This run uses the IHP SG13G2 PDK with a modified .lib file. The gates' delay, capacitance and power values were changed, so the results differ from those of the original IHP SG13G2. The other PDK files (.lef, .gds, wire RC) are unchanged.

## src/rtl/mips_pkg.sv

```systemverilog
// Shared definitions for the MIPS pipeline fetch slice: constants, fetch FSM
// encoding and the IF/ID bundle layout.
package mips_pkg;

  localparam logic [31:0] RESET_PC = 32'h0000_0000;
  localparam logic [31:0] NOP_INST = 32'h0000_0000;

  typedef logic [1:0] fetch_state_t;

  localparam fetch_state_t FS_IDLE = 2'd0;
  localparam fetch_state_t FS_REQ  = 2'd1;
  localparam fetch_state_t FS_HOLD = 2'd2;
  localparam fetch_state_t FS_DROP = 2'd3;

  typedef struct packed {
    logic [31:0] pc;
    logic [31:0] inst;
    logic        valid;
  } ifid_t;

  localparam ifid_t IFID_BUBBLE = '{pc: 32'h0, inst: NOP_INST, valid: 1'b0};

endpackage

```

## src/rtl/if_id_reg.sv

```systemverilog
// IF/ID pipeline register. A bubble keeps the PC field and replaces the
// instruction with a NOP; with neither load nor bubble the contents hold.
module if_id_reg #(
  parameter logic [31:0] NOP_INST = mips_pkg::NOP_INST
) (
  input  logic        clk,
  input  logic        rst_n,
  input  logic        i_load,
  input  logic        i_bubble,
  input  logic [31:0] i_pc,
  input  logic [31:0] i_inst,
  output logic [31:0] o_pc,
  output logic [31:0] o_inst,
  output logic        o_valid
);
  import mips_pkg::*;

  ifid_t r_ifid;

  always_ff @(posedge clk or negedge rst_n) begin
    if (!rst_n) begin
      r_ifid <= '{pc: IFID_BUBBLE.pc, inst: NOP_INST, valid: 1'b0};
    end else if (i_bubble) begin
      r_ifid.inst  <= NOP_INST;
      r_ifid.valid <= 1'b0;
    end else if (i_load) begin
      r_ifid <= '{pc: i_pc, inst: i_inst, valid: 1'b1};
    end
  end

  assign o_pc    = r_ifid.pc;
  assign o_inst  = r_ifid.inst;
  assign o_valid = r_ifid.valid;

endmodule

```

## src/rtl/if_stage.sv

```systemverilog
// Instruction fetch stage: PC register, req/ack imem handshake and the IF/ID
// register, with load-use stall and branch redirect handling.
module if_stage #(
  parameter logic [31:0] RESET_PC = mips_pkg::RESET_PC,
  parameter logic [31:0] NOP_INST = mips_pkg::NOP_INST
) (
  input  logic        clk,
  input  logic        rst,
  input  logic        stall,
  input  logic        PCSrc,
  input  logic [31:0] branch_target,
  output logic        imem_req,
  output logic [31:0] imem_addr,
  input  logic        imem_ack,
  input  logic [31:0] imem_rdata,
  output logic [31:0] IFtoID_PC,
  output logic [31:0] IFtoID_inst,
  output logic        IFtoID_valid
);
  import mips_pkg::*;

  fetch_state_t r_state;
  logic [31:0]  r_pc;
  logic [31:0]  r_tgt;
  logic [31:0]  r_buf;

  fetch_state_t w_next_state;
  logic [31:0]  w_next_pc;
  logic [31:0]  w_next_tgt;
  logic [31:0]  w_next_buf;
  logic [31:0]  w_pc_plus4;
  logic         w_ifid_load;
  logic         w_ifid_bubble;
  logic [31:0]  w_ifid_inst;

  assign w_pc_plus4 = r_pc + 32'd4;

  // Redirect always beats stall: a held or in-flight word is wrong-path once
  // PCSrc fires, so it is dropped and IF/ID becomes a bubble.
  always_comb begin
    w_next_state  = r_state;
    w_next_pc     = r_pc;
    w_next_tgt    = r_tgt;
    w_next_buf    = r_buf;
    w_ifid_load   = 1'b0;
    w_ifid_bubble = 1'b0;
    w_ifid_inst   = imem_rdata;
    case (r_state)
      FS_IDLE: w_next_state = FS_REQ;
      FS_REQ: begin
        if (PCSrc && imem_ack) begin
          w_next_pc     = branch_target;
          w_ifid_bubble = 1'b1;
        end else if (PCSrc) begin
          w_next_tgt    = branch_target;
          w_ifid_bubble = 1'b1;
          w_next_state  = FS_DROP;
        end else if (imem_ack && !stall) begin
          w_ifid_load = 1'b1;
          w_next_pc   = w_pc_plus4;
        end else if (imem_ack) begin
          w_next_buf   = imem_rdata;
          w_next_state = FS_HOLD;
        end else if (!stall) begin
          w_ifid_bubble = 1'b1;
        end
      end
      FS_HOLD: begin
        if (PCSrc) begin
          w_next_pc     = branch_target;
          w_ifid_bubble = 1'b1;
          w_next_state  = FS_REQ;
        end else if (!stall) begin
          w_ifid_load  = 1'b1;
          w_ifid_inst  = r_buf;
          w_next_pc    = w_pc_plus4;
          w_next_state = FS_REQ;
        end
      end
      FS_DROP: begin
        // The abandoned request must still complete; the newest target wins.
        w_ifid_bubble = 1'b1;
        if (imem_ack) begin
          w_next_pc    = PCSrc ? branch_target : r_tgt;
          w_next_state = FS_REQ;
        end else if (PCSrc) begin
          w_next_tgt = branch_target;
        end
      end
      default: w_next_state = FS_IDLE;
    endcase
  end

  always_ff @(posedge clk or negedge rst) begin
    if (!rst) begin
      r_state <= FS_IDLE;
      r_pc    <= RESET_PC;
      r_tgt   <= 32'h0;
      r_buf   <= 32'h0;
    end else begin
      r_state <= w_next_state;
      r_pc    <= w_next_pc;
      r_tgt   <= w_next_tgt;
      r_buf   <= w_next_buf;
    end
  end

  assign imem_req  = (r_state == FS_REQ) || (r_state == FS_DROP);
  assign imem_addr = r_pc;

  if_id_reg #(
    .NOP_INST(NOP_INST)
  ) u_if_id_reg (
    .clk     (clk),
    .rst_n   (rst),
    .i_load  (w_ifid_load),
    .i_bubble(w_ifid_bubble),
    .i_pc    (w_pc_plus4),
    .i_inst  (w_ifid_inst),
    .o_pc    (IFtoID_PC),
    .o_inst  (IFtoID_inst),
    .o_valid (IFtoID_valid)
  );

endmodule

```

## config.mk

```make
export PLATFORM = ihp-sg13g2
export DESIGN_NAME = if_stage
export DESIGN_NICKNAME = d
export VERILOG_FILES = /design/src/rtl/mips_pkg.sv /design/src/rtl/if_id_reg.sv /design/src/rtl/if_stage.sv
export SDC_FILE = /design/constraint.sdc
export NUM_CORES = 1
export LEC_CHECK = 0
export ABC_AREA = 1
export BUFFER_PORTS_ARGS = -buffer_cell sg13g2_buf_2
export CORE_ASPECT_RATIO = 1.5
export CORE_UTILIZATION = 50
export CTS_BUF_LIST = sg13g2_buf_4 sg13g2_buf_8
export DETAILED_ROUTE_END_ITERATION = 12
export GPL_ROUTABILITY_DRIVEN = 0
export LIB_FILES = /design/modified/sg13g2_stdcell_typ_1p20V_25C.lib
export PLACE_DENSITY = 0.77
export SLEW_MARGIN = 10
export SYNTH_ARGS = -nofsm -noshare
export SYNTH_HDL_FRONTEND = slang
export SYNTH_SLANG_ARGS = --single-unit
export TNS_END_PERCENT = 10
```

## constraint.sdc

```tcl
create_clock -name clk -period 4.8 [get_ports clk]
set_input_delay 0.24 -clock clk [delete_from_list [all_inputs] [get_ports clk]]
set_output_delay 0.24 -clock clk [all_outputs]
set_load 0.005 [all_outputs]
```

## ihp-sg13g2_excerpts/config.mk

```make
# Excerpt of ihp-sg13g2/config.mk
# A value set with ?= is a default, which the design's own settings replace.
export DONT_USE_CELLS += \
sg13g2_lgcp_1 \
sg13g2_sighold \
sg13g2_slgcp_1 \
sg13g2_dfrbp_2
export CORE_MARGIN ?= 17.5
export PLACE_DENSITY ?= 0.65
export MIN_ROUTING_LAYER    ?= Metal2
export MAX_ROUTING_LAYER    ?= Metal5
```

## ihp-sg13g2_excerpts/tech.lef

```lef
# Excerpt of ihp-sg13g2/lef/sg13g2_tech.lef
LAYER Metal2
  TYPE ROUTING ;
  DIRECTION VERTICAL ;
  PITCH 0.48 ;
  WIDTH 0.20 ;
END Metal2
LAYER Metal3
  TYPE ROUTING ;
  DIRECTION HORIZONTAL ;
  PITCH 0.42 ;
  WIDTH 0.20 ;
END Metal3
LAYER Metal4
  TYPE ROUTING ;
  DIRECTION VERTICAL ;
  PITCH 0.48 ;
  WIDTH 0.20 ;
END Metal4
LAYER Metal5
  TYPE ROUTING ;
  DIRECTION HORIZONTAL ;
  PITCH 0.42 ;
  WIDTH 0.20 ;
END Metal5
# Excerpt of ihp-sg13g2/lef/sg13g2_stdcell.lef
SITE CoreSite
  CLASS CORE ;
  SIZE 0.48 BY 3.78 ;
END CoreSite
```

## ihp-sg13g2_excerpts/setRC.tcl

```tcl
# Excerpt of ihp-sg13g2/setRC.tcl
# kohm/um and pF/um, for estimates until the routed wires are extracted.
set_layer_rc -layer Metal2 -resistance 2.53519E-03 -capacitance 1.69121E-04
set_layer_rc -layer Metal3 -resistance 1.54329E-03 -capacitance 1.82832E-04
set_layer_rc -layer Metal4 -resistance 6.31424E-04 -capacitance 1.66454E-04
set_layer_rc -layer Metal5 -resistance 6.84051E-04 -capacitance 8.57431E-05
set_wire_rc -signal -resistance 2.07259E-03 -capacitance 1.73072E-04
set_wire_rc -clock -resistance 2.48603E-03 -capacitance 1.44812E-04
```

## ihp-sg13g2_excerpts/modified/cells.lib

```liberty
/* Modified .lib (not the original IHP SG13G2 values) */
/* Excerpt of the modified library that the flow read. Cells: for some kinds of gate, the type with
   the most total area after synthesis of run 1. Some cells of the worst setup path after layout of
   run 1 are included. Delay tables are given for some arcs of that path, cut to the rows and
   columns near its slews and loads. Of an arc's conditions, only those that set its delay on the
   path are kept. The other tables are samples, cut to their first index points. Other cells,
   attributes and tables are omitted. */
/* /design/modified/sg13g2_stdcell_typ_1p20V_25C.lib (modified) */
library (sg13g2_stdcell_typ_1p20V_25C) {
  delay_model : table_lookup;
  capacitive_load_unit (1,pf);
  leakage_power_unit : "1pW";
  time_unit : "1ns";
  voltage_unit : "1V";
  nom_voltage : 1.2;
  power_lut_template (POWER_7x7ds1) {
    variable_1 : input_transition_time;
    variable_2 : total_output_net_capacitance;
  }
  lu_table_template (TIMING_DELAY_7x7ds1) {
    variable_1 : input_net_transition;
    variable_2 : total_output_net_capacitance;
  }
  power_lut_template (passive_POWER_7x1ds1) {
    variable_1 : input_transition_time;
  }
  cell (sg13g2_a21oi_1) {
    area : 9.072;
    cell_leakage_power : 65.2519;
    pin (Y) {
      direction : "output";
      function : "!((A1*A2)+B1)";
      internal_power () {
        related_pin : "B1";
        rise_power (POWER_7x7ds1) {
          index_1 ("0.0186, 0.0966, 0.174");
          index_2 ("0.001, 0.0234, 0.039");
          values ( \
            "0.00251345, 0.00301494, 0.00296867", \
            "0.00244683, 0.00273601, 0.00278984", \
            "0.00261942, 0.00265021, 0.0027169" \
          );
        }
      }
    }
    pin (A1) {
      direction : "input";
      capacitance : 0.00352629;
    }
    pin (A2) {
      direction : "input";
      capacitance : 0.0035679;
    }
    pin (B1) {
      direction : "input";
      capacitance : 0.0033676;
    }
  }
  cell (sg13g2_a22oi_1) {
    area : 10.8486;
    pin (Y) {
      direction : "output";
      function : "!((A1*A2)+(B1*B2))";
      timing () {
        related_pin : "B2";
        timing_sense : negative_unate;
        timing_type : combinational;
        when : "(A1 * !A2)";
        cell_rise (TIMING_DELAY_7x7ds1) {
          index_1 ("0.0186, 0.0966");
          index_2 ("0.001, 0.0234");
          values ( \
            "0.0474105, 0.175853", \
            "0.0744168, 0.210153" \
          );
        }
      }
    }
    pin (A1) {
      direction : "input";
      capacitance : 0.00363122;
    }
    pin (A2) {
      direction : "input";
      capacitance : 0.00362196;
    }
    pin (B1) {
      direction : "input";
      capacitance : 0.00355431;
    }
    pin (B2) {
      direction : "input";
      capacitance : 0.00352801;
    }
  }
  cell (sg13g2_and3_1) {
    area : 12.7008;
    cell_leakage_power : 112.93;
    pin (X) {
      direction : "output";
      function : "(A*B*C)";
      timing () {
        related_pin : "A";
        timing_sense : positive_unate;
        timing_type : combinational;
        cell_rise (TIMING_DELAY_7x7ds1) {
          index_1 ("0.0186, 0.0966, 0.174");
          index_2 ("0.001, 0.0234");
          values ( \
            "0.142043, 0.261503", \
            "0.192286, 0.312552", \
            "0.228861, 0.351553" \
          );
        }
      }
    }
    pin (A) {
      direction : "input";
      capacitance : 0.00289072;
    }
    pin (B) {
      direction : "input";
      capacitance : 0.00286643;
    }
    pin (C) {
      direction : "input";
      capacitance : 0.00287563;
    }
  }
  cell (sg13g2_buf_1) {
    area : 7.2576;
    cell_leakage_power : 60.6744;
    pin (X) {
      direction : "output";
      function : "A";
      timing () {
        related_pin : "A";
        timing_sense : positive_unate;
        timing_type : combinational;
        cell_rise (TIMING_DELAY_7x7ds1) {
          index_1 ("0.0186, 0.0966");
          index_2 ("0.001, 0.0234");
          values ( \
            "0.0874736, 0.202954", \
            "0.146035, 0.262641" \
          );
        }
      }
    }
    pin (A) {
      direction : "input";
      capacitance : 0.00328192;
    }
  }
  cell (sg13g2_dfrbpq_1) {
    area : 48.9888;
    cell_leakage_power : 510.516;
    pin (Q) {
      direction : "output";
      function : "IQ";
      timing () {
        related_pin : "CLK";
        timing_sense : non_unate;
        timing_type : rising_edge;
        cell_rise (TIMING_DELAY_7x7ds1) {
          index_1 ("0.0186, 0.0966");
          index_2 ("0.0234, 0.039");
          values ( \
            "0.37443, 0.447634", \
            "0.438896, 0.512296" \
          );
        }
      }
    }
    pin (CLK) {
      direction : "input";
      capacitance : 0.00354519;
      internal_power () {
        rise_power (passive_POWER_7x1ds1) {
          index_1 ("0.0186, 0.0966, 0.174");
          values ( \
            "0.0161283, 0.0155643, 0.0156029" \
          );
        }
      }
    }
    pin (D) {
      direction : "input";
      capacitance : 0.00181711;
    }
    pin (RESET_B) {
      direction : "input";
      capacitance : 0.00651092;
    }
    ff (IQ,IQN) {
      clear : "RESET_B'";
      clocked_on : "CLK";
      next_state : "D";
    }
  }
  cell (sg13g2_inv_1) {
    area : 5.4432;
    cell_leakage_power : 45.3623;
    pin (Y) {
      direction : "output";
      function : "!(A)";
    }
    pin (A) {
      direction : "input";
      capacitance : 0.0030395;
    }
  }
  cell (sg13g2_inv_2) {
    area : 7.2576;
    pin (Y) {
      direction : "output";
      function : "!(A)";
      timing () {
        related_pin : "A";
        timing_sense : negative_unate;
        timing_type : combinational;
        cell_fall (TIMING_DELAY_7x7ds1) {
          index_1 ("0.0966, 0.174, 0.3294, 0.6408");
          index_2 ("0.001, 0.0468, 0.078");
          values ( \
            "0.0318228, 0.109042, 0.144187", \
            "0.0399548, 0.140607, 0.181919", \
            "0.0501575, 0.187745, 0.240882", \
            "0.0639807, 0.257405, 0.329578" \
          );
        }
      }
    }
    pin (A) {
      direction : "input";
      capacitance : 0.00601537;
    }
  }
  cell (sg13g2_mux2_1) {
    area : 18.144;
    cell_leakage_power : 258.656;
    pin (X) {
      direction : "output";
      function : "(!S*A0)+(S*A1)";
      timing () {
        related_pin : "A0";
        timing_sense : positive_unate;
        timing_type : combinational;
        cell_rise (TIMING_DELAY_7x7ds1) {
          index_1 ("0.0186, 0.0966");
          index_2 ("0.001, 0.0234");
          values ( \
            "0.0855388, 0.162", \
            "0.12399, 0.200812" \
          );
        }
      }
    }
    pin (A0) {
      direction : "input";
      capacitance : 0.00350349;
    }
    pin (A1) {
      direction : "input";
      capacitance : 0.00363461;
    }
    pin (S) {
      direction : "input";
      capacitance : 0.00636339;
    }
  }
  cell (sg13g2_nand2_1) {
    area : 7.2576;
    cell_leakage_power : 73.9335;
    pin (Y) {
      direction : "output";
      function : "!(A*B)";
    }
    pin (A) {
      direction : "input";
      capacitance : 0.00357855;
    }
    pin (B) {
      direction : "input";
      capacitance : 0.00369287;
    }
  }
  cell (sg13g2_nand2_2) {
    area : 10.8864;
    pin (Y) {
      direction : "output";
      function : "!(A*B)";
      timing () {
        related_pin : "A";
        timing_sense : negative_unate;
        timing_type : combinational;
        cell_fall (TIMING_DELAY_7x7ds1) {
          index_1 ("0.174, 0.3294");
          index_2 ("0.001, 0.0468");
          values ( \
            "0.096735, 0.329349", \
            "0.122137, 0.419867" \
          );
        }
      }
    }
    pin (A) {
      direction : "input";
      capacitance : 0.00693361;
    }
    pin (B) {
      direction : "input";
      capacitance : 0.00708428;
    }
  }
  cell (sg13g2_nor2_1) {
    area : 7.2576;
    cell_leakage_power : 57.2172;
    pin (Y) {
      direction : "output";
      function : "!(A+B)";
      internal_power () {
        related_pin : "B";
        rise_power (POWER_7x7ds1) {
          index_1 ("0.0186, 0.0966");
          index_2 ("0.001, 0.0234");
          values ( \
            "0.00251203, 0.00298187", \
            "0.00241821, 0.00269703" \
          );
        }
      }
    }
    pin (A) {
      direction : "input";
      capacitance : 0.00346638;
    }
    pin (B) {
      direction : "input";
      capacitance : 0.00332773;
    }
  }
  cell (sg13g2_nor4_2) {
    area : 21.7728;
    pin (Y) {
      direction : "output";
      function : "!(A+B+C+D)";
      timing () {
        related_pin : "D";
        timing_sense : negative_unate;
        timing_type : combinational;
        cell_rise (TIMING_DELAY_7x7ds1) {
          index_1 ("0.0186, 0.0966, 0.174, 0.3294");
          index_2 ("0.001, 0.0468, 0.078");
          values ( \
            "0.0684925, 0.373905, 0.577088", \
            "0.0951909, 0.402084, 0.606052", \
            "0.114851, 0.43212, 0.635889", \
            "0.14235, 0.495429, 0.700409" \
          );
        }
      }
    }
    pin (A) {
      direction : "input";
      capacitance : 0.00656512;
    }
    pin (B) {
      direction : "input";
      capacitance : 0.00651756;
    }
    pin (C) {
      direction : "input";
      capacitance : 0.00646615;
    }
    pin (D) {
      direction : "input";
      capacitance : 0.00630873;
    }
  }
  cell (sg13g2_o21ai_1) {
    area : 9.072;
    cell_leakage_power : 62.0536;
    pin (Y) {
      direction : "output";
      function : "!((A1+A2)*B1)";
      timing () {
        related_pin : "A1";
        timing_sense : negative_unate;
        timing_type : combinational;
        cell_rise (TIMING_DELAY_7x7ds1) {
          index_1 ("0.0186, 0.0966, 0.174");
          index_2 ("0.001, 0.0234");
          values ( \
            "0.0842203, 0.28177", \
            "0.120139, 0.3226", \
            "0.143494, 0.357544" \
          );
        }
      }
    }
    pin (A1) {
      direction : "input";
      capacitance : 0.00458531;
    }
    pin (A2) {
      direction : "input";
      capacitance : 0.00454322;
    }
    pin (B1) {
      direction : "input";
      capacitance : 0.0043651;
    }
  }
  cell (sg13g2_xnor2_1) {
    area : 14.5152;
    cell_leakage_power : 183.081;
    pin (Y) {
      direction : "output";
      function : "!(A^B)";
      timing () {
        related_pin : "A";
        timing_sense : non_unate;
        timing_type : combinational;
        cell_rise (TIMING_DELAY_7x7ds1) {
          index_1 ("0.0186, 0.0966, 0.174");
          index_2 ("0.001, 0.0234");
          values ( \
            "0.0886656, 0.303856", \
            "0.133559, 0.35629", \
            "0.161447, 0.401578" \
          );
        }
      }
    }
    pin (A) {
      direction : "input";
      capacitance : 0.00624019;
    }
    pin (B) {
      direction : "input";
      capacitance : 0.00564802;
    }
  }
}
```

Results with the modified .lib:
# == Word level (Yosys, flattened, before mapping) ==
# Cells that the tools add are included.
# word_totals
word_cells,72
latch_bits,0
out_inout_bits,98
inputBits,69
reg_bits,163
romBits,0
n_memories,0
ram_bits,0
# op_classes
n_eq_ne,11
magnitude_cmp,0
n_div,0
reduce_logical,13
multipliers,0
addsub,1
n_mux,36
bitwise_logic,4
shifts,0
# ops
cell,n
$mux 32,12
$pmux 32 s3,1
$mux 33,2
$pmux 32 s2,1
$add 32x3->32 const B,1
$ne 3x3->1 const B,5
$reduce_and 5->1,3
$mux 2,7
$mux 1,10
$pmux 2 s4,1
$ne 2x2->1 const B,3
$eq 2x2->1 const B,2
$not 1->1,4
$reduce_bool 2->1,2
$pmux 1 s3,1
$reduce_and 3->1,1
$reduce_bool 3->1,1
$eq 2x1->1 const B,1
$logic_and 1x1->1,2
$logic_not 2->1,1
$pmux 1 s2,1
$reduce_and 2->1,1
$logic_not 1->1,1
$logic_or 1x1->1,1

# == Logic depth before layout (Yosys ltp) ==
# Gate-level depths: netlist of run 1.
# depth
word_depth,8
ltp_mapped,18

# == Hierarchy ==
# From an unflattened synthesis of run 1, not the netlist that was laid out.
# hier_totals
cells_unflattened,1094
area_unflattened_um2,16118.6
# by_module_without_submodules
module,area_per_inst_um2,seq_area_each_um2,cells_per_inst,instances
if_stage,10655.4,4800.9,717,1
if_id_reg,5463.2,3184.3,377,1

# == Least setup slack after synthesis of run 1 ==
# Ideal clock, no wire load.
# synth_timing
kind,register -> register
startpoint,register r_pc[2] (netlist: imem_addr[2])
endpoint,register r_pc[30] (netlist: imem_addr[30])
stages_incl_launch_ff,19
slack_ns,2.238
t_arrival_ns,2.342
path_buffers,0
path_cell_list,dfrbpq_1 > nand2_2 > nor4_2 > inv_2 > nor4_2 > inv_2 > nor4_2 > inv_2 > nor4_2 > inv_2 > nor4_2 > inv_2 > nor3_2 > inv_2 > nor2_2 > nor2_1 > nor3_1 > inv_1 > a22oi_1
# synth_between
elab_chain_cells,5
word_cells_on_any_way,7
classes_between,add/sub (1); mux (6)
# synth_lines
element,line,source
from (decl),if_stage.sv:23,logic [31:0] r_pc;
from (signal assigned),if_stage.sv:102,r_pc <= w_next_pc;
$add 32x3->32 *,if_stage.sv:36,assign w_pc_plus4 = r_pc + 32'd4;
$mux 32,if_stage.sv:58,end else if (imem_ack && !stall) begin
$mux 32,if_stage.sv:54,end else if (PCSrc) begin
$mux 32,if_stage.sv:51,if (PCSrc && imem_ack) begin
$pmux 32 s3 *,if_stage.sv:48,case (r_state)
# Mark *: on every way between the ends. The rest lies on a longest branch, timed or not. The select of a mux whose other input is x is not followed.
# A chain may end at the register's enable or synchronous reset.

# == Final worst setup path of run 1 ==
# Ends and elaborated chain as after synthesis.

# == The excerpt's cells in the synthesized netlist of run 1 ==
# synth_cells_by_type
lib_cell,n,total_area_um2
dfrbpq_1,163,7985.2
a21oi_1,153,1388.0
nor2_1,172,1248.3
inv_1,172,936.2
a22oi_1,63,683.5
mux2_1,27,489.9
buf_1,49,355.6
xnor2_1,12,174.2
nand2_1,18,130.6
nor4_2,5,108.9
inv_2,6,43.5
and3_1,3,38.1
o21ai_1,3,27.2
nand2_2,2,21.8
other types (8),69,765.7
all cells,917,14396.7

# == Worst setup path after layout of run 1, arc by arc ==
# Loads are pin plus wire capacitance. Wire resistance can move a delay away from a plain table lookup.
# layout_launch
kind,register -> register
launch_clk_at_ns,0.6767
# layout_path_arcs
lib_cell,pins,edges,input_wire_delay_ns,in_slew_ns,output_load_pF,cell_delay_ns
dfrbpq_1,CLK -> Q,rise -> rise,0.0000,0.0571,0.0366,0.4679
nand2_2,A -> Y,rise -> fall,0.0008,0.2597,0.0250,0.2516
nor4_2,D -> Y,fall -> rise,0.0002,0.2000,0.0297,0.3214
inv_2,A -> Y,rise -> fall,0.0012,0.3390,0.0155,0.0947
nor4_2,D -> Y,fall -> rise,0.0001,0.0718,0.0255,0.2504
inv_2,A -> Y,rise -> fall,0.0004,0.2912,0.0126,0.0802
nor4_2,D -> Y,fall -> rise,0.0002,0.0597,0.0269,0.2554
inv_2,A -> Y,rise -> fall,0.0003,0.3085,0.0072,0.0667
nor4_2,D -> Y,fall -> rise,0.0000,0.0518,0.0215,0.2165
inv_2,A -> Y,rise -> fall,0.0005,0.2543,0.0186,0.0911
nor4_2,D -> Y,fall -> rise,0.0003,0.0682,0.0315,0.2890
inv_2,A -> Y,rise -> fall,0.0006,0.3491,0.0071,0.0698
nor3_2,C -> Y,fall -> rise,0.0000,0.0555,0.0221,0.1695
inv_2,A -> Y,rise -> fall,0.0002,0.1871,0.0236,0.0918
nor2_2,B -> Y,fall -> rise,0.0001,0.0688,0.0150,0.1013
nor2_1,B -> Y,rise -> fall,0.0000,0.0917,0.0105,0.0810
nor3_1,C -> Y,fall -> rise,0.0001,0.0662,0.0039,0.1060
inv_1,A -> Y,rise -> fall,0.0000,0.1041,0.0041,0.0481
a22oi_1,B2 -> Y,fall -> rise,0.0000,0.0316,0.0048,0.0739
# layout_path_end
t_arrival_ns,3.8082
required_ns,5.2518
slack_ns,1.4436

Results with the modified .lib:
==> results of run 1 <==
## logic make-up (layout without fill, tap and decap cells)
family | after synthesis | after routing | synth area share, %
compound gates | 243 | 243 | 16.95
simple gates | 243 | 243 | 13.57
buf+inv | 229 | 554 | 9.402
flops | 163 | 163 | 55.47
mux | 27 | 27 | 3.403
xor+xnor | 12 | 12 | 1.210
## final timing paths
| path | to | slack (ps) | depth (start not counted) |
|---|---|---|---|
| worst max-delay path | imem_addr[30]$_DFFE_PN0P_ | 1440 | 18 |
| worst min-delay path | r_state[1]$_DFFE_PN0P_ | 70 | 4 |
| worst max register to register | imem_addr[30]$_DFFE_PN0P_ | 1440 | 18 |
| worst min register to register | r_buf[12]$_DFFE_PN0P_ | 450 | 2 |
| max in group asynchronous | r_state[0]$_DFFE_PN0P_ | 3030 | 4 |
| min in group asynchronous | u_if_id_reg.o_pc[30]$_DFFE_PN0P_ | 130 | 1 |
## final cells by class
cell class | instances | area, µm²
Clock buffer | 49 | 1156
Clock inverter | 3 | 16.33
Fill cell | 1365 | 9785
Multi-Input combinational cell | 525 | 5060
Sequential cell | 163 | 7985
Inverter | 178 | 979.8
Timing Repair Buffer | 324 | 3235
## repair_timing
| item | CTS | global route |
|---|---|---|
| hold endpoints to repair | 121 | 0 |
| hold buffers | 64 | 0 |
| setup endpoints to repair | 0 | 0 |
## state kept, by name, summed over array words and instances (netlist names)
register,count
r_state,2
r_buf,32
r_tgt,32
u_if_id_reg.o_valid,1
u_if_id_reg.o_pc,32
imem_addr,32
u_if_id_reg.o_inst,32
## cells in the final DEF (no fill, tap or decap), types with 27 or more instances in the layout
cell           netlist  final
inv_1              172    175
mux2_1              27     27
a21oi_1            153    153
buf_2                2    167
buf_8                0     49
a22oi_1             63     63
dlygate4sd3_1        0     64
buf_1               49     93
dfrbpq_1           163    163
nor2_1             172    172
## critical path, cell delays in order (launching register included)
cell,delay [ps]
dfrbpq_1,470
nand2_2,250
nor4_2,320
inv_2,90
nor4_2,250
inv_2,80
nor4_2,260
inv_2,70
nor4_2,220
inv_2,90
nor4_2,290
inv_2,70
nor3_2,170
inv_2,90
nor2_2,100
nor2_1,80
nor3_1,110
inv_1,50
a22oi_1,70
## per-stage QoR
stage	std cells	setup slack, ps	utilization [%]	power, mW
finish	1242	1444	65.32	6.294
global route	1242	1107	65.32	6.536
CTS	1242	1471	65.32	6.293
detailed placement	1126	1560	57.47	5.167
global placement	1126	1640	57.47	5.123
floorplan	917	2238	-	4.627
## per-layer routing
layer	global-route usage (%)	wire [µm]	share of wire [%]
Metal2	27.96	17730	55
Metal5	0	0	0
Metal4	0.1953	1211	3.7
Metal3	14.68	13440	42
## power groups by stage
stage | clock, mW | combinational, mW | sequential [mW]
after global routing | 1.19 | 1.47 | 3.88
after floorplan | 0 | 0.799 | 3.83
after global placement | 0 | 1.25 | 3.87
after CTS | 1.13 | 1.32 | 3.84
final | 1.13 | 1.32 | 3.85
after detailed placement | 0 | 1.28 | 3.88
==> impl_metrics.py, run 1 <==
metrics = {
    "routing": {
        "via_per_inst": 5.928,
        "vias": 7362,
        "routedWlPerCell_um": 26.07,
        "drt-total-wl_um": 32380,
        "antenna_left": 0,
        "drt_iter0_markers": 584,
        "drc": 0,
        "drtPass1Iterations": 5,
    },
    "cts": {
        "cts_buffer_depth": 3,
        "clk_latency_ps": 680,
        "cts_buffers": 49,
        "cts_max_level": 5,
        "cts_setup_buffers": 0,
        "clockRootBuffer": "buf_8",
        "clk_pin_slew_ps": 60,
        "cts_tree": "done",
        "cts_resized": 0,
        "numClockSinks": 163,
    },
    "power": {
        "p_seq_share_pct": 61.1,
        "comb_power_share_pct": 21.0,
        "pwr-share-clk_pct": 17.9,
        "leakage_nw": 491.4,
        "p_sw_mw": 1.500,
        "vdd_drop_max_mv": 4.928,
        "swShare_pct": 23.84,
        "p_per_area_nw_per_um2": 341.5,
        "cell_internal_pwr_mw": 4.793,
    },
    "synth": {
        "yosysWarnings": 1,
        "yosys_most_used_dff": "dfrbpq_1",
        "syn-cell-area_um2": 14400,
        "synth_seq_cells": 163,
        "synth_nets": 986,
        "yosys-top-cells-count": "172 x inv_1, 172 x nor2_1, 163 x dfrbpq_1",
        "synth.area.top_cells": "dfrbpq_1 55%, a21oi_1 9.6%, nor2_1 8.7%",
        "avgSynthCellArea_um2": 15.70,
        "synth_top_cell_by_area": "dfrbpq_1",
        "synthCells": 917,
        "ys_types": 22,
        "synthDominantCellAreaShare_pct": 55.47,
        "ys_seq_area_share_pct": 55.47,
    },
    "floorplanning": {
        "fp.dieW_um": 173.6,
        "rows": 54,
        "num_io_pins": 167,
        "start_util_pct": 51.03,
        "nWellTaps": 0,
        "core_region_area_um2": 28220,
        "die_h_um": 242.8,
        "die_area_um2": 42150,
    },
    "timing": {
        "hold_ws_ps": 68.60,
        "fin_worst_skew_ps": 17.71,
        "drv_fanout": 1,
        "fmax_mhz": 297.9,
        "worstMarginPinSlew_ps": 499.1,
        "finalCritPeriodShare_pct": 69.93,
        "final_max_slew_viol_count": 0,
        "slew_headroom_pct": 80.10,
        "grt_setup_unrepaired": "no",
        "fin_crit_ps": 3356,
        "fin_setup_tns_ps": 0,
        "setup_viol": 0,
        "finalHoldViolations": 0,
    },
    "grt": {
        "grt_max_degree": 17,
        "grt_pass1_wl_um": 49890,
        "grt_pass1_vias": 7346,
        "globalRouteTotalUtil_pct": 10.29,
        "antenna_found_initial": 0,
        "grt_overflow": 0,
    },
    "worst_hold_path": {
        "hold_start": "imem_ack",
        "hp-class": "in2reg",
    },
    "final_layout": {
        "final_net_count": 1310,
        "area_delta_synth_final_pct": 28.01,
        "drive_above_1_share_pct": 18.76,
        "n_antenna_cell": 0,
        "stdcell_area_um2": 18430,
    },
    "worst_setup_path": {
        "cp_max_fo": 6,
        "endpoint_kind": "register",
        "critPathLaunch": "imem_addr[2]$_DFFE_PN0P_",
        "cp.required_ps": 5250,
        "path_class": "reg2reg",
        "arrival_ps": 3810,
        "worst_r2r_startpoint": "imem_addr[2]$_DFFE_PN0P_",
        "startpoint_type": "register",
    },
    "placed_design": {
        "placed_cell_area_um2": 16220,
        "dpl.hpwl_um": 24390,
        "portBuffers": 166,
    },
    "outcome": {
        "violations": "max-fanout violations",
        "outcome": "complete, but fails checks",
    },
    "flow_run": {
        "drv_cap": 0,
    },
}
Note: power is estimated with default switching activity, not from simulation.
==> inputs of run 2 (changes only) <==
--- a/config.mk
+++ b/config.mk
@@ -5,7 +5,7 @@
 export SDC_FILE = /design/constraint.sdc
 export NUM_CORES = 1
 export LEC_CHECK = 0
-export ABC_AREA = 1
+export ABC_AREA = 0
 export BUFFER_PORTS_ARGS = -buffer_cell sg13g2_buf_2
 export CORE_ASPECT_RATIO = 1.5
 export CORE_UTILIZATION = 50
@@ -13,7 +13,7 @@
 export DETAILED_ROUTE_END_ITERATION = 12
 export GPL_ROUTABILITY_DRIVEN = 0
 export LIB_FILES = /design/modified/sg13g2_stdcell_typ_1p20V_25C.lib
-export PLACE_DENSITY = 0.77
+export PLACE_DENSITY = 0.76
 export SLEW_MARGIN = 10
 export SYNTH_ARGS = -nofsm -noshare
 export SYNTH_HDL_FRONTEND = slang
==> constraint.sdc (replaced) <==
create_clock -name clk -period 3.4 [get_ports clk]
set_input_delay 0.17 -clock clk [delete_from_list [all_inputs] [get_ports clk]]
set_output_delay 0.17 -clock clk [all_outputs]
set_load 0.005 [all_outputs]
Results with the modified .lib:
==> impl_metrics.py, run 2 <==
metrics = {
    "placed_design": {
        "portBuffers": 166,
        "dpl.hpwl_um": 25200,
    },
    "floorplanning": {
        "nWellTaps": 0,
        "start_util_pct": 51.02,
        "num_io_pins": 167,
        "die_area_um2": 43280,
        "core_region_area_um2": 29140,
        "rows": 55,
        "die_h_um": 246.2,
        "fp.dieW_um": 175.8,
    },
    "timing": {
        "fin_crit_ps": 2969,
        "worstMarginPinSlew_ps": 918.8,
        "fmax_mhz": 336.8,
        "finalCritPeriodShare_pct": 87.32,
        "setup_viol": 0,
        "final_max_slew_viol_count": 0,
        "fin_setup_tns_ps": 0,
        "finalHoldViolations": 0,
        "drv_fanout": 1,
        "fin_worst_skew_ps": 13.95,
        "grt_setup_unrepaired": "no",
        "slew_headroom_pct": 63.36,
    },
    "routing": {
        "drc": 0,
        "routedWlPerCell_um": 29.69,
        "drtPass1Iterations": 5,
        "antenna_left": 0,
        "vias": 7340,
        "wl_metal2_um": 18410,
        "drt_iter0_markers": 460,
        "drt-total-wl_um": 33870,
        "via_per_inst": 6.433,
        "dr_wl_metal4_um": 1277,
        "wl_metal3_um": 14190,
    },
    "power": {
        "leakage_nw": 526.8,
        "comb_power_share_pct": 13.7,
        "cell_internal_pwr_mw": 6.042,
        "pwr-share-clk_pct": 21.0,
        "swShare_pct": 20.45,
        "p_per_area_nw_per_um2": 401.6,
        "p_seq_share_pct": 65.3,
        "vdd_drop_max_mv": 3.637,
        "p_sw_mw": 1.553,
    },
    "synth": {
        "yosys-top-cells-count": "163 x dfrbpq_1, 98 x mux2_1, 67 x a22oi_1",
        "synth_seq_cells": 163,
        "ys_seq_area_share_pct": 53.72,
        "synth.area.top_cells": "dfrbpq_1 54%, mux2_1 12%, a22oi_1 4.9%",
        "ys_types": 29,
        "yosysWarnings": 1,
        "syn-cell-area_um2": 14870,
        "synthDominantCellAreaShare_pct": 53.72,
        "synth_top_cell_by_area": "dfrbpq_1",
        "synth_nets": 879,
        "yosys_most_used_dff": "dfrbpq_1",
        "synth.most_common_cell": "dfrbpq_1",
        "synthCells": 810,
        "avgSynthCellArea_um2": 18.35,
    },
    "worst_hold_path": {
        "hp-class": "in2reg",
    },
    "cts": {
        "numClockSinks": 163,
        "cts_buffers": 49,
        "clk_latency_ps": 680,
        "clockRootBuffer": "buf_8",
        "clk_pin_slew_ps": 50,
        "cts_setup_buffers": 0,
        "cts_tree": "done",
        "cts_buffer_depth": 3,
        "cts_max_level": 5,
    },
    "worst_setup_path": {
        "crit_slowest_cell": "dfrbpq_1",
        "path_class": "reg2reg",
        "crit_path_max_incr_delay_ps": 500,
        "cp.required_ps": 3840,
        "arrival_ps": 3400,
        "cp_max_fo": 8,
        "endpoint_kind": "register",
        "crit_top_cell": "nand4_1",
        "startpoint_type": "register",
        "crit_path_cell_trace": "nand4_1, nor4_2, buf_1, nand4_1, nand3_1, nand4_1",
    },
    "final_layout": {
        "area_delta_synth_final_pct": 27.20,
        "n_antenna_cell": 0,
        "final-seq-area_um2": 7985,
        "fillers": 1386,
        "multi_input_area_um2": 6033,
        "final_cell_mix": "174 x buf_2, 163 x dfrbpq_1, 102 x buf_1",
        "drive_above_1_share_pct": 19.72,
        "final_net_count": 1209,
        "layout_commonest_cell": "buf_2",
        "post-route-util_pct": 64.90,
    },
    "outcome": {
        "violations": "max-fanout violations",
        "outcome": "complete, but fails checks",
    },
    "grt": {
        "globalRouteTotalUtil_pct": 10.57,
        "grt_overflow": 0,
        "grt_max_degree": 17,
        "antenna_found_initial": 0,
        "grt_pass1_wl_um": 52950,
        "grt_pass1_vias": 7555,
    },
    "flow_run": {
        "drv_cap": 0,
    },
}
==> run 2: cell types whose count changed after synthesis, sizes merged, moves of 9 or more <==
cell,before,now
inv,178,60
xnor2,12,21
nor2b,18,4
and2,0,12
mux2,27,98
nor2,175,45
buf,51,63
nand3,0,23
nor3,20,10
nand2,20,41
a21oi,153,51
nand4,0,26
o21ai,3,54
==> run 2: worst paths after layout <==
kind                                                    from                                end  slack (ps)  cells after the start
max                                imem_addr[11]$_DFFE_PN0P_          imem_addr[22]$_DFFE_PN0P_         430                      6
max in group asynchronous                                rst   u_if_id_reg.o_pc[21]$_DFFE_PN0P_        2080                      3
min in group asynchronous                                rst  u_if_id_reg.o_inst[9]$_DFFE_PN0P_         400                      2
min reg2reg                u_if_id_reg.o_inst[1]$_DFFE_PN0P_  u_if_id_reg.o_inst[1]$_DFFE_PN0P_         490                      2
min                                                 imem_ack             r_state[0]$_DFFE_PN0P_         190                      4
max reg2reg                        imem_addr[11]$_DFFE_PN0P_          imem_addr[22]$_DFFE_PN0P_         430                      6
==> run 2: worst max-delay path, delay by kind of cell, from the launching register on <==
kind                   cells  cell delay (ps)
DFF                        1              500
buffers and inverters      1              450
and+or+nand+nor            5             1770
==> run 2: timing repair <==
item                                   4_1_cts  5_1_grt
endpoints found under the hold margin      124        0
hold buffers                                65        0
resized for setup                            0        0
==> run 2: metal layers <==
metal,part of all wire [%],track usage (%),up-vias
Metal5,0,0,-
Metal4,3.8,0.2566,0
Metal3,42,15.49,211
Metal2,54,27.85,3441
Metal1,-,-,3688
==> run 2: power by group through the flow <==
| stage | Clock (mW) | Sequential [mW] | Combinational, mW |
|---|---|---|---|
| 2_1_floorplan | 0 | 4.93 | 0.573 |
| 3_3_place_gp | 0 | 5.00 | 0.991 |
| 3_5_place_dp | 0 | 5.01 | 1.00 |
| 4_1_cts | 1.60 | 4.96 | 1.05 |
| 5_1_grt | 1.70 | 5.00 | 1.16 |
| 6_report | 1.59 | 4.96 | 1.04 |
==> run 2: metrics by stage <==
stage               hold WS, ps  cell area [µm²]  setup WS [ps]  cells  power (mW)
floorplan                 333.9            14870          970.3    810       5.507
global placement          456.3            16680          632.8   1024       5.992
detailed placement        459.4            16680          540.7   1024       6.017
CTS                       162.9            18910          465.6   1141       7.612
global route              221.7            18910          146.5   1141       7.856
finish                    189.8            18910          431.3   1141       7.595
==> run 2: kinds of logic (layout without fill, tap and decap cells) <==
family,count (synthesis),in the layout,synth area share [%]
simple gates,199,199,12.08
mux,98,98,11.96
buf+inv,123,454,5.712
xor+xnor,27,27,2.637
compound gates,200,200,13.89
flops,163,163,53.72
==> run 2: layout make-up <==
type / count / share of cell area [%]
multi-input combinational: 524 / 31.90
sequential: 163 / 42.22
inverter: 60 / 1.727
timing repair buffer: 342 / 17.95
clock inverter: 3 / 0.08635
clock buffer: 49 / 6.111
==> inputs of run 3 (changes only) <==
--- a/config.mk
+++ b/config.mk
@@ -7,13 +7,15 @@
 export LEC_CHECK = 0
 export ABC_AREA = 0
 export BUFFER_PORTS_ARGS = -buffer_cell sg13g2_buf_2
+export CELL_PAD_IN_SITES_DETAIL_PLACEMENT = 0
+export CELL_PAD_IN_SITES_GLOBAL_PLACEMENT = 1
 export CORE_ASPECT_RATIO = 1.5
-export CORE_UTILIZATION = 50
+export CORE_UTILIZATION = 46
 export CTS_BUF_LIST = sg13g2_buf_4 sg13g2_buf_8
 export DETAILED_ROUTE_END_ITERATION = 12
 export GPL_ROUTABILITY_DRIVEN = 0
 export LIB_FILES = /design/modified/sg13g2_stdcell_typ_1p20V_25C.lib
-export PLACE_DENSITY = 0.76
+export PLACE_DENSITY = 0.85
 export SLEW_MARGIN = 10
 export SYNTH_ARGS = -nofsm -noshare
 export SYNTH_HDL_FRONTEND = slang
==> constraint.sdc (replaced) <==
create_clock -name clk -period 3.4 [get_ports clk]
set_input_delay 0 -clock clk [delete_from_list [all_inputs] [get_ports clk]]
set_output_delay 0 -clock clk [all_outputs]
set_load 0.005 [all_outputs]
Results with the modified .lib:
==> impl_metrics.py, run 3 (synthesis results as in run 2) <==
metrics = {
    "outcome": {
        "outcome": "complete, but fails checks",
        "violations": "max-fanout violations",
    },
    "floorplanning": {
        "fp.dieW_um": 181.8,
        "rows": 57,
        "die_h_um": 255.2,
        "num_io_pins": 167,
        "die_area_um2": 46390,
        "core_region_area_um2": 31540,
        "nWellTaps": 0,
        "start_util_pct": 47.13,
    },
    "final_layout": {
        "area_delta_synth_final_pct": 28.06,
        "drive_above_1_share_pct": 20.09,
        "final_cell_mix": "179 x buf_2, 163 x dfrbpq_1, 100 x buf_1",
        "layout_commonest_cell": "buf_2",
        "layout.cells.non_filler": 1150,
        "n_antenna_cell": 0,
        "fillers": 1587,
        "final_net_count": 1218,
    },
    "grt": {
        "grt_overflow": 0,
        "antenna_found_initial": 0,
        "grt_pass1_wl_um": 53540,
        "globalRouteTotalUtil_pct": 10.08,
        "grt_max_degree": 17,
        "grt_pass1_vias": 7496,
    },
    "power": {
        "leakage_nw": 612.7,
        "vdd_drop_max_mv": 3.844,
        "p_per_area_nw_per_um2": 400.2,
    },
    "timing": {
        "fin_worst_skew_ps": 17.07,
        "setup_viol": 0,
        "drv_fanout": 1,
        "grt_setup_unrepaired": "no",
        "finalHoldViolations": 0,
        "fmax_mhz": 337.9,
        "hold_ws_ps": 154.0,
        "worst_slack_ps": 440.8,
        "final_max_slew_viol_count": 0,
        "fin_setup_tns_ps": 0,
        "slew_headroom_pct": 63.95,
        "worstMarginPinSlew_ps": 903.9,
        "fin_crit_ps": 2959,
        "finalCritPeriodShare_pct": 87.03,
    },
    "routing": {
        "dr_wl_metal4_um": 1050,
        "via_per_inst": 6.437,
        "antenna_left": 0,
        "drtPass1Iterations": 5,
        "drt-total-wl_um": 34740,
        "vias": 7403,
        "routedWlPerCell_um": 30.21,
        "wl_metal3_um": 14890,
        "wl_metal2_um": 18790,
        "drc": 0,
        "drt_iter0_markers": 439,
    },
    "worst_setup_path": {
        "path_class": "reg2reg",
        "crit_path_cell_trace": "nand4_1, nor4_2, buf_2, buf_1, nand3_1, nor4_1, nand3b_1",
        "cp.required_ps": 3860,
        "endpoint_kind": "register",
        "startpoint_type": "register",
        "crit_path_max_incr_delay_ps": 510,
        "cp_max_fo": 8,
        "arrival_ps": 3420,
        "crit_slowest_cell": "dfrbpq_1",
    },
    "cts": {
        "cts_setup_buffers": 0,
        "clk_pin_slew_ps": 60,
        "cts_tree": "done",
        "numClockSinks": 163,
        "cts_buffers": 49,
        "cts_max_level": 5,
        "clk_latency_ps": 680,
        "cts_buffer_depth": 3,
        "clockRootBuffer": "buf_8",
    },
    "placed_design": {
        "dpl.hpwl_um": 25580,
        "dp_cells": 1028,
        "pre_cts_ws_ps": 397.0,
        "portBuffers": 166,
    },
    "worst_hold_path": {
        "hp-class": "in2async",
    },
    "flow_run": {
        "drv_cap": 0,
    },
}
[run 3: cell count changes in the layout (fill, tap and decap cells not counted)]
cell	previous run	this run
buf_4	1	2
buf_2	174	179
buf_1	102	100
dlygate4sd3_1	65	70
[run 3: area by class of cell]
class	instances	area, µm²	share of cell area (%)
clock buffer	49	1156	6.071
multi-input combinational	524	6033	31.69
clock inverter	3	16.33	0.08577
sequential	163	7985	41.94
timing repair buffer	351	3522	18.50
inverter	60	326.6	1.715
[run 3: worst paths after layout]
path | from | endpoint | slack (ps) | depth (start not counted)
setup reg to reg | imem_addr[11]$_DFFE_PN0P_ | imem_addr[24]$_DFFE_PN0P_ | 440 | 7
setup / recovery | imem_addr[11]$_DFFE_PN0P_ | imem_addr[24]$_DFFE_PN0P_ | 440 | 7
hold / removal | rst | imem_addr[12]$_DFFE_PN0P_ | 150 | 2
min in group clk | imem_rdata[22] | r_buf[22]$_DFFE_PN0P_ | 300 | 3
max in group asynchronous | rst | u_if_id_reg.o_inst[0]$_DFFE_PN0P_ | 2160 | 4
hold reg to reg | u_if_id_reg.o_inst[24]$_DFFE_PN0P_ | u_if_id_reg.o_inst[24]$_DFFE_PN0P_ | 490 | 2
[run 3: timing repair]
item                                   4_1_cts  5_1_grt
setup endpoints to repair                    0        1
endpoints found under the hold margin      130        0
hold buffers                                70        0
resized for setup                            0        1
[run 3: critical path, delay by kind of cell, from the launching register on]
kind	cells	cell delay (ps)
and+or+nand+nor	5	1520
buffers and inverters	2	700
DFF	1	510
[run 3: stage by stage]
stage / utilization (%) / power [mW] / area, µm²
after CTS: 60.35 / 7.642 / 19040
after global routing: 60.36 / 7.882 / 19040
after global placement: 53.01 / 5.994 / 16720
after detailed placement: 53.01 / 6.016 / 16720
final: 60.36 / 7.620 / 19040
after floorplan: - / 5.507 / 14870
[run 3: report_power, final]
group | internal (mW) | switching [mW] | total, mW
logic | 0.518 | 0.539 | 1.06
registers | 4.66 | 0.293 | 4.95
clock network | 0.871 | 0.739 | 1.61
total | 6.05 | 1.57 | 7.62
[run 3: layer usage]
metal | global-route usage (%) | share of wire (%)
Metal2 | 26.76 | 54
Metal3 | 14.85 | 43
Metal4 | 0.05798 | 3.0
Metal5 | 0 | 0.0086
